<file path="src/rtl/music_tone_player_if.sv">
// Read-side link between the tone player and the music memory.
interface music_tone_player_if #(
    parameter int unsigned DATA_WIDTH = 10
);
    logic                  read_en;
    logic                  read_rst;
    logic [DATA_WIDTH-1:0] data;
    logic                  ready;

    modport master (
        output read_en,
        output read_rst,
        input  data,
        input  ready
    );

    modport slave (
        input  read_en,
        input  read_rst,
        output data,
        output ready
    );
endinterface

</file>
<file path="src/rtl/music_tone_player.sv">
// Plays the stored song: walks the music memory, decodes note words and drives a square-wave buzzer.
// state    | meaning
// IDLE     | stopped, memory rewound, no tone
// PLAY     | reading memory and sounding the latched note
// PAUSE    | read and tone halted, read position kept
// DONE     | song ended without loop, waiting for play
module music_tone_player #(
    parameter int unsigned CLK_FREQ   = 100000000,
    parameter int unsigned DATA_WIDTH = 10,
    parameter int unsigned CNT_WIDTH  = 20
) (
    input  logic                  clk,
    input  logic                  rst_n,
    input  logic                  play,
    input  logic                  pause,
    input  logic                  stop,
    input  logic                  loop_en,
    music_tone_player_if.master   mem,
    output logic                  buzzer,
    output logic [DATA_WIDTH-1:0] cur_note,
    output logic                  playing,
    output logic                  song_done
);

    typedef enum logic [1:0] {
        ST_IDLE,
        ST_PLAY,
        ST_PAUSE,
        ST_DONE
    } state_t;

    localparam int unsigned HC_C = CLK_FREQ / (2 * 262);
    localparam int unsigned HC_D = CLK_FREQ / (2 * 294);
    localparam int unsigned HC_E = CLK_FREQ / (2 * 330);
    localparam int unsigned HC_F = CLK_FREQ / (2 * 349);
    localparam int unsigned HC_G = CLK_FREQ / (2 * 392);
    localparam int unsigned HC_A = CLK_FREQ / (2 * 440);
    localparam int unsigned HC_B = CLK_FREQ / (2 * 494);

    state_t                state_q;
    state_t                state_d;
    logic                  rewind;
    logic                  rd_rst_q;
    logic                  seen_ready;
    logic [DATA_WIDTH-1:0] cur_note_q;
    logic                  note_take;
    logic                  note_load;
    logic [CNT_WIDTH-1:0]  base_half;
    logic [CNT_WIDTH-1:0]  half;
    logic                  is_rest;
    logic                  tone_en;
    logic [CNT_WIDTH-1:0]  cnt_q;
    logic                  buz_q;

    assign note_take = (state_q == ST_PLAY) && mem.ready;
    assign note_load = note_take && (mem.data != cur_note_q);

    always_comb begin
        state_d = state_q;
        rewind  = 1'b0;
        if (stop) begin
            state_d = ST_IDLE;
            rewind  = 1'b1;
        end else begin
            case (state_q)
                ST_IDLE, ST_DONE: begin
                    if (play && !pause) begin
                        state_d = ST_PLAY;
                        rewind  = 1'b1;
                    end
                end
                ST_PLAY: begin
                    if (pause) begin
                        state_d = ST_PAUSE;
                    end else if (seen_ready && !mem.ready) begin
                        if (loop_en) begin
                            rewind = 1'b1;
                        end else begin
                            state_d = ST_DONE;
                        end
                    end
                end
                ST_PAUSE: begin
                    if (play && !pause) begin
                        state_d = ST_PLAY;
                    end
                end
                default: state_d = ST_IDLE;
            endcase
        end
    end

    // seen_ready masks the memory's ready latency after a rewind from end-of-song detection
    always_ff @(posedge clk or negedge rst_n) begin
        if (!rst_n) begin
            state_q    <= ST_IDLE;
            rd_rst_q   <= 1'b0;
            seen_ready <= 1'b0;
            cur_note_q <= '0;
        end else begin
            state_q  <= state_d;
            rd_rst_q <= rewind;
            if (rewind) begin
                seen_ready <= 1'b0;
            end else if (note_take) begin
                seen_ready <= 1'b1;
            end
            if (note_take) begin
                cur_note_q <= mem.data;
            end
        end
    end

    // Lowest set pitch bit wins when several are set
    always_comb begin
        base_half = '0;
        is_rest   = 1'b0;
        if (cur_note_q[2]) begin
            base_half = CNT_WIDTH'(HC_C);
        end else if (cur_note_q[3]) begin
            base_half = CNT_WIDTH'(HC_D);
        end else if (cur_note_q[4]) begin
            base_half = CNT_WIDTH'(HC_E);
        end else if (cur_note_q[5]) begin
            base_half = CNT_WIDTH'(HC_F);
        end else if (cur_note_q[6]) begin
            base_half = CNT_WIDTH'(HC_G);
        end else if (cur_note_q[7]) begin
            base_half = CNT_WIDTH'(HC_A);
        end else if (cur_note_q[8]) begin
            base_half = CNT_WIDTH'(HC_B);
        end else begin
            is_rest = 1'b1;
        end
    end

    always_comb begin
        half = base_half;
        case (cur_note_q[1:0])
            2'b01:   half = base_half >> 1;
            2'b10:   half = base_half << 1;
            default: half = base_half;
        endcase
    end

    assign tone_en = (state_q == ST_PLAY) && seen_ready && !is_rest;

    // A new note word restarts the period so a shorter period is never overshot
    always_ff @(posedge clk or negedge rst_n) begin
        if (!rst_n) begin
            cnt_q <= '0;
            buz_q <= 1'b0;
        end else if (!tone_en || note_load) begin
            cnt_q <= '0;
            buz_q <= 1'b0;
        end else if (cnt_q == half - 1'b1) begin
            cnt_q <= '0;
            buz_q <= ~buz_q;
        end else begin
            cnt_q <= cnt_q + 1'b1;
        end
    end

    assign buzzer       = buz_q & tone_en;
    assign cur_note     = cur_note_q;
    assign playing      = (state_q == ST_PLAY);
    assign song_done    = (state_q == ST_DONE);
    assign mem.read_en  = (state_q == ST_PLAY) && !rd_rst_q;
    assign mem.read_rst = rd_rst_q;

endmodule
</file>
<file path="src/flat_wrapper.sv">
// flat-port wrapper written by rule: the top's interface ports become plain ports
module music_tone_player_flat 
#(
    parameter int unsigned CLK_FREQ   = 100000000,
    parameter int unsigned DATA_WIDTH = 10,
    parameter int unsigned CNT_WIDTH  = 20
)
  (clk, rst_n, play, pause, stop, loop_en, buzzer, cur_note, playing, song_done, mem_read_en, mem_read_rst, mem_data, mem_ready);
  music_tone_player_if #(.DATA_WIDTH(DATA_WIDTH)) mem_i ();
  input  logic clk;
  input  logic rst_n;
  input  logic play;
  input  logic pause;
  input  logic stop;
  input  logic loop_en;
  output logic buzzer;
  output logic [DATA_WIDTH-1:0] cur_note;
  output logic playing;
  output logic song_done;
  output wire logic [$bits(mem_i.read_en)-1:0] mem_read_en;
  output wire logic [$bits(mem_i.read_rst)-1:0] mem_read_rst;
  input wire logic [$bits(mem_i.data)-1:0] mem_data;
  input wire logic [$bits(mem_i.ready)-1:0] mem_ready;
  assign mem_read_en = mem_i.read_en;
  assign mem_read_rst = mem_i.read_rst;
  assign mem_i.data = mem_data;
  assign mem_i.ready = mem_ready;
  music_tone_player #(.CLK_FREQ(CLK_FREQ), .DATA_WIDTH(DATA_WIDTH), .CNT_WIDTH(CNT_WIDTH)) u_core (.clk(clk), .rst_n(rst_n), .play(play), .pause(pause), .stop(stop), .loop_en(loop_en), .mem(mem_i), .buzzer(buzzer), .cur_note(cur_note), .playing(playing), .song_done(song_done));
endmodule
</file>
<file path="config.mk">
export PLATFORM = asap7
export DESIGN_NAME = music_tone_player_flat
export DESIGN_NICKNAME = d
export VERILOG_FILES = /design/src/rtl/music_tone_player_if.sv /design/src/rtl/music_tone_player.sv /design/src/flat_wrapper.sv
export SDC_FILE = /design/constraint.sdc
export NUM_CORES = 1
export LEC_CHECK = 0
export BUFFER_PORTS_ARGS = -buffer_cell BUFx4_ASAP7_75t_R
export CAP_MARGIN = 20
export CELL_PAD_IN_SITES_DETAIL_PLACEMENT = 1
export CELL_PAD_IN_SITES_GLOBAL_PLACEMENT = 1
export CORE_ASPECT_RATIO = 1.25
export CORE_MARGIN = 1.2
export CORE_UTILIZATION = 45
export CORNER = BC
export CTS_BUF_LIST = BUFx4_ASAP7_75t_R BUFx8_ASAP7_75t_R
export DETAILED_ROUTE_END_ITERATION = 10
export PLACE_DENSITY = 0.78
export SYNTH_ARGS = -nofsm -noshare
export SYNTH_HDL_FRONTEND = slang
export SYNTH_SLANG_ARGS = --single-unit
</file>
<file path="constraint.sdc">
# times in ps, capacitances in fF
create_clock -name clk -period 300 [get_ports clk]
set_input_delay 15 -clock clk [delete_from_list [all_inputs] [get_ports clk]]
set_output_delay 15 -clock clk [all_outputs]
set_load 0.5 [all_outputs]
</file>
Yosys cells after proc, flatten, opt, wreduce, memory -nomap -nowiden
Cells that the tools add are included.
{"block": "word_totals", "output_inout_bits": 15, "reg_bits": 35}
{"block": "op_classes", "bitwise_logic": 2, "n_reduce_logical": 19, "n_addsub": 2, "mux": 33, "n_eq_ne": 10}
{"cell": "2-to-1 mux 20 bit", "count": 8}
{"cell": "case mux 20 bit (2 select lines)", "count": 1}
{"cell": "adder 20 x 1 -> 20 bit (second input constant)", "count": 1}
{"cell": "== test 20 bit", "count": 1}
{"cell": "subtractor 20 x 1 -> 20 bit (second input constant)", "count": 1}
{"cell": "2-to-1 mux 17 bit", "count": 1}
{"cell": "2-to-1 mux 1 bit", "count": 16}
{"cell": "2-to-1 mux 2 bit", "count": 5}
{"cell": "inequality test 10 bit", "count": 1}
{"cell": "logical AND 1 bit", "count": 7}
{"cell": "== test 2 bit (second input constant)", "count": 3}
{"cell": "logical NOT 1 bit", "count": 5}
{"cell": "== test 2 x 1 -> 1 bit (second input constant)", "count": 2}
{"cell": "inequality test 4 x 3 -> 1 bit (second input constant)", "count": 1}
{"cell": "inequality test 4 bit (second input constant)", "count": 1}
{"cell": "case mux 2 bit (2 select lines)", "count": 1}
{"cell": "nonzero test 2 bit", "count": 2}
{"cell": "inequality test 3 x 1 -> 1 bit (second input constant)", "count": 1}
{"cell": "AND reduction 3 bit", "count": 1}
{"cell": "OR reduction 3 bit", "count": 1}
{"cell": "logical NOT 2 bit", "count": 1}
{"cell": "case mux 1 bit (2 select lines)", "count": 1}
{"cell": "OR reduction 2 bit", "count": 1}
{"cell": "AND 1 bit", "count": 1}
{"cell": "2 further kinds", "count": 2}

Depth between registers and ports, before layout
Gate-level depths: netlist of run 1.
{"block": "depth", "depth_word": 12, "depth_mapped": 12, "mapped_depth_nobuf": 9}

Worst setup path before layout of run 1
Ideal clock, no wire load.
{"block": "synth_path", "kind": "register to register", "startpoint": "register u_core.cnt_q[0]", "endpoint": "register u_core.cnt_q[19]", "arrival_ps": 326.7, "n_path_buf": 0, "path_stages_with_launch": 10, "synth_period_minus_slack_ps": 341.2, "required_ps": 285.5, "setup_slack_ps": -41.2, "path_cell_list": "DFFASRHQNx1 OR5x1 OR3x2 OR4x2 OR3x2 OR3x2 OR3x2 OR4x2 XOR2x2 AND2x4"}
{"block": "synth_via", "elab_chain_cells": 3}
{"item": "start, declared", "line": "music_tone_player.sv:52", "text": "logic [CNT_WIDTH-1:0] cnt_q;"}
{"item": "start signal, assigned", "line": "music_tone_player.sv:160", "text": "cnt_q <= cnt_q + 1'b1;"}
{"item": "adder 20 x 1 -> 20 bit / == test 20 bit (equally long branches)", "line": "music_tone_player.sv:160, music_tone_player.sv:156"}
{"item": "2-to-1 mux 20 bit *", "line": "music_tone_player.sv:156", "text": "end else if (cnt_q == half - 1'b1) begin"}
{"item": "2-to-1 mux 20 bit *", "line": "music_tone_player.sv:153", "text": "end else if (!tone_en || note_load) begin"}
Every way passes the cells marked *; elsewhere a longest branch is shown, timed or not.
A chain may end at the register's enable or synchronous reset.

Worst setup path after layout of run 1
{"block": "layout_path", "startpoint": "register u_core.cur_note_q[4] (netlist: u_core.cur_note[4])", "endpoint": "register u_core.cnt_q[18]"}
{"block": "layout_via", "elab_chain_cells": 8}
{"item": "start, declared", "line": "music_tone_player.sv:45", "text": "logic [DATA_WIDTH-1:0] cur_note_q;"}
{"item": "start signal, assigned", "line": "music_tone_player.sv:109", "text": "cur_note_q <= mem.data;"}
{"item": "2-to-1 mux 20 bit / 2-to-1 mux 1 bit (equally long branches)", "line": "music_tone_player.sv:122", "text": "end else if (cur_note_q[4]) begin"}
{"item": "2-to-1 mux 20 bit / 2-to-1 mux 1 bit (equally long branches)", "line": "music_tone_player.sv:120", "text": "end else if (cur_note_q[3]) begin"}
{"item": "2-to-1 mux 20 bit / 2-to-1 mux 1 bit (equally long branches)", "line": "music_tone_player.sv:118", "text": "if (cur_note_q[2]) begin"}
{"item": "case mux 20 bit (2 select lines) / logical NOT 1 bit (equally long branches)", "line": "music_tone_player.sv:139, music_tone_player.sv:146"}
{"item": "subtractor 20 x 1 -> 20 bit / logical AND 1 bit (equally long branches)", "line": "music_tone_player.sv:156, music_tone_player.sv:146"}
{"item": "== test 20 bit / logical NOT 1 bit (equally long branches)", "line": "music_tone_player.sv:156, music_tone_player.sv:153"}
{"item": "2-to-1 mux 20 bit / logical OR 1 bit (equally long branches)", "line": "music_tone_player.sv:156, music_tone_player.sv:153"}
{"item": "2-to-1 mux 20 bit *", "line": "music_tone_player.sv:153"}
Marks and branches as above.

==> impl_metrics.json, run 1 <==
{
  "start_kind": "flop",
  "utilization": 0.613,
  "drtIter0Drc": 40,
  "synth_cells": 343,
  "cts_max_path_buffers": 2,
  "ys_async_sr_fraction": 1.00,
  "worstPathMaxFanout": 12,
  "fin_cells": 556,
  "num_rows": 40,
  "fin_skew_ps": 3.19,
  "ir_drop_mv": 4.18,
  "slew_viol_final": 0,
  "fp.coreArea_um2": 96.2,
  "hold_path_class": "input pin to flop",
  "areaGrowthSynthToFinish_pct": 30.2,
  "min_from": "play",
  "syn-cell-area_um2": 45.3,
  "drt_pass1_iterations": 3,
  "max_slew_margin": 0.582,
  "arrival_ps": 328,
  "clock_latency_ps": 42,
  "via_per_inst": 6.63,
  "tightestPinTransition_ps": 134,
  "endpoint_kind": "flop",
  "layout_setup_ws_ps": -0.414,
  "fin_tns_setup_ps": -0.414,
  "cts_inserted_buffers": 5,
  "gp_congestion": 0.541,
  "r2r_start": "u_core.cur_note[4]",
  "grt_pass1_wl_um": 1820,
  "ant_nets": 0,
  "rsz0062_at_grt": "yes",
  "insertedDiodeCount": 0,
  "r2r-end": "u_core.cnt_q[18]",
  "finalSetupViolCount": 1,
  "die-area_um2": 155,
  "violations": "negative setup slack",
  "period_share": 1.00,
  "cts-htree-levels": 2,
  "wl_per_cell_um": 2.04,
  "placedCellCount": 516,
  "max_clock_freq_ghz": 3.33,
  "min_to": "u_core.state_q[1]",
  "fin_nets": 492,
  "die_h_um": 13.6,
  "reg2regPathDepth": 10,
  "die_x_um": 11.4,
  "regToRegSetupSlack_ps": -0.4,
  "crit_type": "flop to flop",
  "grt_pass1_vias": 3655,
  "synth_ff_type": "DFFASRHQNx1",
  "drcViolationCount": 0,
  "status": "finished, violations left",
  "vias": 3688,
  "period_minus_slack_ps": 300,
  "wirelength_um": 1140,
  "nFillCells": 728,
  "hold_violations": 0,
  "cp.required_ps": 328,
  "drive_gt1_frac": 0.496,
  "leakage_nw": 36.6,
  "grtUsageTotal": 0.0926,
  "cap_violations": 0,
  "seq_area_frac_synth": 0.293,
  "initial_core_util": 0.471,
  "cts_tree": "built",
  "ys.warnings.count": 1,
  "cts-root-buf": "BUFx4",
  "grt_max_degree": 36,
  "top_level_ports": 32,
  "syn_area_per_cell_um2": 0.132,
  "clock-sinks": 35,
  "path_clk_slew_ps": 17,
  "total_power_mw": 0.962,
  "place.port_buffers": 31,
  "overflow": 0,
  "dpl.hpwl_um": 906,
  "netlist-cell-type-count": 39,
  "ys_seq_elements": 35,
  "min_path_cells": 3,
  "power_density_nw_per_um2": 16300
}
## sequential cells by signal (all words and copies together) (netlist names)
register             count
u_core.cnt_q            20
u_core.cur_note         10
u_core.state_q           2
u_core.buz_q             1
u_core.mem.read_rst      1
u_core.seen_ready        1
## power by group
part,switching (mW),leakage (nW),internal [mW]
clock network,0.0601,0.565,0.0566
registers,0.0159,3.67,0.130
logic,0.305,32.4,0.395
## worst max-delay path, cell delays in order (launching register included)
cell	delay, ps
DFFASRHQNx1	54
BUFx3	23
OA211x2	31
OR4x1	27
AO21x1	19
XOR2x2	26
XNOR2x2	22
AO211x2	21
OA31x2	22
BUFx6f	16
AND3x1	19
## metal layers
metal  up-vias  track usage  wire, µm
M6           0            0         0
M1        1444            -         -
M4          24       0.0210        66
M2        2093        0.176       384
M5           0       0.0204        23
M3         127        0.225       662
M7           -            0         0
## metrics by stage
| step | cell area (µm²) | hold slack [ps] | setup WS, ps |
|---|---|---|---|
| 3_3_place_gp | 55.5 | 28.0 | -3.32 |
| 6_report | 59.0 | 2.50 | -0.414 |
| 3_5_place_dp | 55.5 | 27.9 | -5.85 |
| 4_1_cts | 58.2 | 0.207 | 0.611 |
| 5_1_grt | 59.0 | 0.572 | -6.82 |
| 2_1_floorplan | 47.2 | -1.90 | -34.6 |
## cells in the mapped netlist (all sizes together), types with 4 or more instances
master / number / area (µm²)
NOR2: 8 / 0.700
AOI21: 6 / 0.700
AND3: 37 / 3.24
OR4: 12 / 1.25
OR2: 6 / 0.612
XNOR2: 22 / 3.53
OR3: 23 / 2.16
AND2: 17 / 1.55
INV: 19 / 0.875
BUF: 21 / 1.59
XOR2: 14 / 2.25
OA211: 10 / 1.17
OA21: 23 / 2.35
NAND3: 4 / 0.642
AO21: 23 / 2.01
NAND2: 30 / 2.62
DFFASRHQN: 35 / 13.3
OAI21: 5 / 0.583
## how the worst max path moves through the flow
stage,cells past startpoint,slack [ps],end,startpoint
floorplan,9,-35,u_core.cnt_q[19],u_core.cnt_q[1]
global placement,9,-3,u_core.cnt_q[19],u_core.cnt_q[4]
global route,10,-7,u_core.cnt_q[18],u_core.cur_note[4]
CTS,10,0.6,u_core.cnt_q[18],u_core.cnt_q[4]
detailed placement,9,-6,u_core.cnt_q[14],u_core.cur_note[1]
finish,10,-0.4,u_core.cnt_q[18],u_core.cur_note[4]
## cells in the final DEF (no fill, tap or decap), drive strengths merged
master and instances:
AND2 17, AND3 37, AND4 2, AND5 3
AO21 23, AO211 2, AO221 3, AO32 2
AOI21 6, AOI211 2, AOI221 1, BUF 119
DFFASRHQN 35, INV 20, MAJ 1, NAND2 30
NAND3 4, NOR2 8, NOR3 3, OA21 23
OA211 10, OA22 2, OA31 3, OA33 1
OAI21 5, OR2 6, OR3 23, OR4 12
OR5 2, TIEHI 35, XNOR2 22, XOR2 14
## kinds of logic (layout without fill, tap and decap cells)
| logic type | after synthesis | count (layout) | share of synthesized area |
|---|---|---|---|
| AOI/OAI and AO/OA | 83 | 83 | 0.212 |
| other | 1 | 35 | 0.000965 |
| DFF | 35 | 35 | 0.293 |
| xor gates and xnor gates | 36 | 36 | 0.127 |
| adders and majority gates | 1 | 1 | 0.00290 |
| buffers and inverters | 40 | 139 | 0.0544 |
| and+or+nand+nor | 147 | 147 | 0.310 |
## area by class of cell
class                   instances  area, µm²  share of cell area
flip-flops and latches         35       13.3               0.225
well taps                      80       2.33              0.0395
inverters                      19      0.875              0.0148
tie cells                      35       1.53              0.0259
clock inverters                 1     0.0583            0.000988
clock buffers                   7      0.714              0.0121
repair buffers                112       10.4               0.177
multi-input cells             267       29.8               0.505
## repair_timing
item	in CTS	in global routing
endpoints found under the hold margin	48	1
resized for setup	0	1
setup buffers	10	7
cloned	0	0
hold buffers	14	1
pin swaps	2	8
setup endpoints to repair	20	21
(Power assumes the default switching activity.)
==> run 2, diff against run 1 <==
Settings changed: CORE_ASPECT_RATIO 1.25 to 0.9, SLEW_MARGIN set to 20.
==> impl_metrics.json, run 2 (same netlist as run 1, synthesis figures left out) <==
{
  "place.port_buffers": 31,
  "top_level_ports": 32,
  "final_common_cell": "BUFx3",
  "cp_num_cells": 10,
  "die_h_um": 11.9,
  "reg2regPathDepth": 10,
  "drcViolationCount": 0,
  "cap_violations": 0,
  "top_usage_layer": "M2",
  "cts_inserted_buffers": 5,
  "rsz0062_at_grt": "yes",
  "layout_common_cells": "BUFx3 (62), AND3x1 (36), BUFx4 (36)",
  "use_m2": 0.216,
  "total_power_mw": 1.00,
  "initial_core_util": 0.469,
  "regToRegSetupSlack_ps": -3,
  "placedCellCount": 514,
  "r2r-end": "u_core.cnt_q[16]",
  "max_clock_freq_ghz": 3.30,
  "worstPathCellList": "BUFx3, INVx3, OA211x2, OR4x1, OA211x2, XOR2x2, OR3x1, OR5x1, OA31x2, AND2x2",
  "crit_family": "simple AND/OR/NAND/NOR gates",
  "grtUsageTotal": 0.0958,
  "fin_skew_ps": 3.02,
  "fin_nets": 495,
  "min_path_cells": 3,
  "crit_type": "flop to flop",
  "drtIter0Drc": 107,
  "crit_buf_inv": 2,
  "cts_max_path_buffers": 2,
  "drive_gt1_frac": 0.500,
  "hold_violations": 0,
  "nFillCells": 755,
  "overflow": 0,
  "cts-htree-levels": 2,
  "cp.required_ps": 338,
  "path_clk_slew_ps": 17,
  "wirelength_um": 1200,
  "wl_m2_um": 458,
  "slowest_stage": "DFFASRHQNx1",
  "max_slew_margin": 0.615,
  "die_x_um": 13.0,
  "worstPathMaxFanout": 9,
  "period_minus_slack_ps": 303,
  "clock_latency_ps": 42,
  "ir_drop_mv": 5.63,
  "power_density_nw_per_um2": 16900,
  "violations": "negative setup slack",
  "wl_m4_um": 119,
  "tightestPinTransition_ps": 123,
  "start_kind": "flop",
  "dpl.hpwl_um": 887,
  "hold_path_class": "input pin to flop",
  "vias": 3876,
  "layout_setup_ws_ps": -2.82,
  "fp.coreArea_um2": 96.7,
  "via_per_inst": 7.10,
  "largest-register": "u_core.cnt_q",
  "grt_pass1_wl_um": 1870,
  "largest_reg_flops": 20,
  "fin_cells": 546,
  "status": "finished, violations left",
  "gp_congestion": 0.632,
  "wl_per_cell_um": 2.19,
  "wl_m3_um": 592,
  "insertedDiodeCount": 0,
  "num_rows": 34,
  "endpoint_kind": "flop",
  "ant_nets": 0,
  "cts_tree": "built",
  "critPathMostFrequentCell": "OA211x2",
  "period_share": 1.01,
  "clock-sinks": 35,
  "slew_viol_final": 0,
  "cts-root-buf": "BUFx4",
  "grt_use_m4": 0.0268,
  "grt_max_degree": 36,
  "r2r_start": "u_core.cur_note[5]",
  "finalSetupViolCount": 13,
  "arrival_ps": 341,
  "cp-endpoint": "u_core.cnt_q[16]",
  "grtUsagem3": 0.201,
  "areaGrowthSynthToFinish_pct": 31.0,
  "grt_pass1_vias": 3746,
  "die-area_um2": 155,
  "drt_pass1_iterations": 4,
  "leakage_nw": 37.0,
  "critPathLaunch": "u_core.cur_note[5]",
  "slowest_delay_ps": 55
}
==> run 2: layout make-up <==
cell class              instances  area [µm²]  share of cell area
tie cells                      35        1.53              0.0258
flip-flops and latches         35        13.3               0.224
repair buffers                114        10.7               0.180
well taps                      68        1.98              0.0334
clock buffers                   6       0.685              0.0115
clock inverters                 1      0.0583            0.000983
multi-input cells             268        30.2               0.509
inverters                      19       0.889              0.0150
==> run 2: layer usage <==
layer  vias to the layer above  share of wire
M6                           0              0
M2                        2176           0.38
M7                           -              0
M1                        1451              -
M4                          30           0.10
M5                           0          0.020
M3                         219           0.50
==> run 2: worst min-delay path by stage <==
stage	start	endpoint	slack [ps]
2_1_floorplan	rst_n	u_core.buz_q	-2
3_3_place_gp	rst_n	u_core.cur_note[5]	27
3_5_place_dp	rst_n	u_core.cur_note[5]	28
4_1_cts	play	u_core.state_q[1]	2
5_1_grt	play	u_core.state_q[1]	2
6_report	play	u_core.state_q[1]	2
==> run 2: per-stage QoR <==
step / hold WS (ps) / TNS (ps) / cell area (µm²) / setup WS, ps / utilization
after floorplan: -1.90 / -56.1 / 47.2 / -34.6 / -
after global placement: 27.4 / -85.3 / 56.0 / -6.11 / 0.580
after detailed placement: 28.2 / -163 / 56.0 / -10.3 / 0.580
after CTS: 1.64 / 0 / 58.7 / 2.32 / 0.607
after global routing: 1.62 / -104 / 59.4 / -7.55 / 0.614
final: 2.05 / -21.2 / 59.4 / -2.82 / 0.614
==> run 2: worst min-delay path, cell delays in order <==
cell and delay, ps:
BUFx4 15, OA211x2 19, AOI211x1 7
==> run 2: where the power goes <==
part / switching (mW) / internal [mW] / total [mW]
Sequential: 0.0146 / 0.130 / 0.144
Combinational: 0.324 / 0.417 / 0.741
Clock: 0.0619 / 0.0560 / 0.118
==> run 2: timing repair <==
item / CTS / global route
gates cloned: 1 / 0
pin swaps: 1 / 9
hold endpoints to repair: 47 / 0
gates resized for setup: 0 / 5
setup endpoints to repair: 20 / 21
hold buffers: 13 / 0
setup buffers: 7 / 4
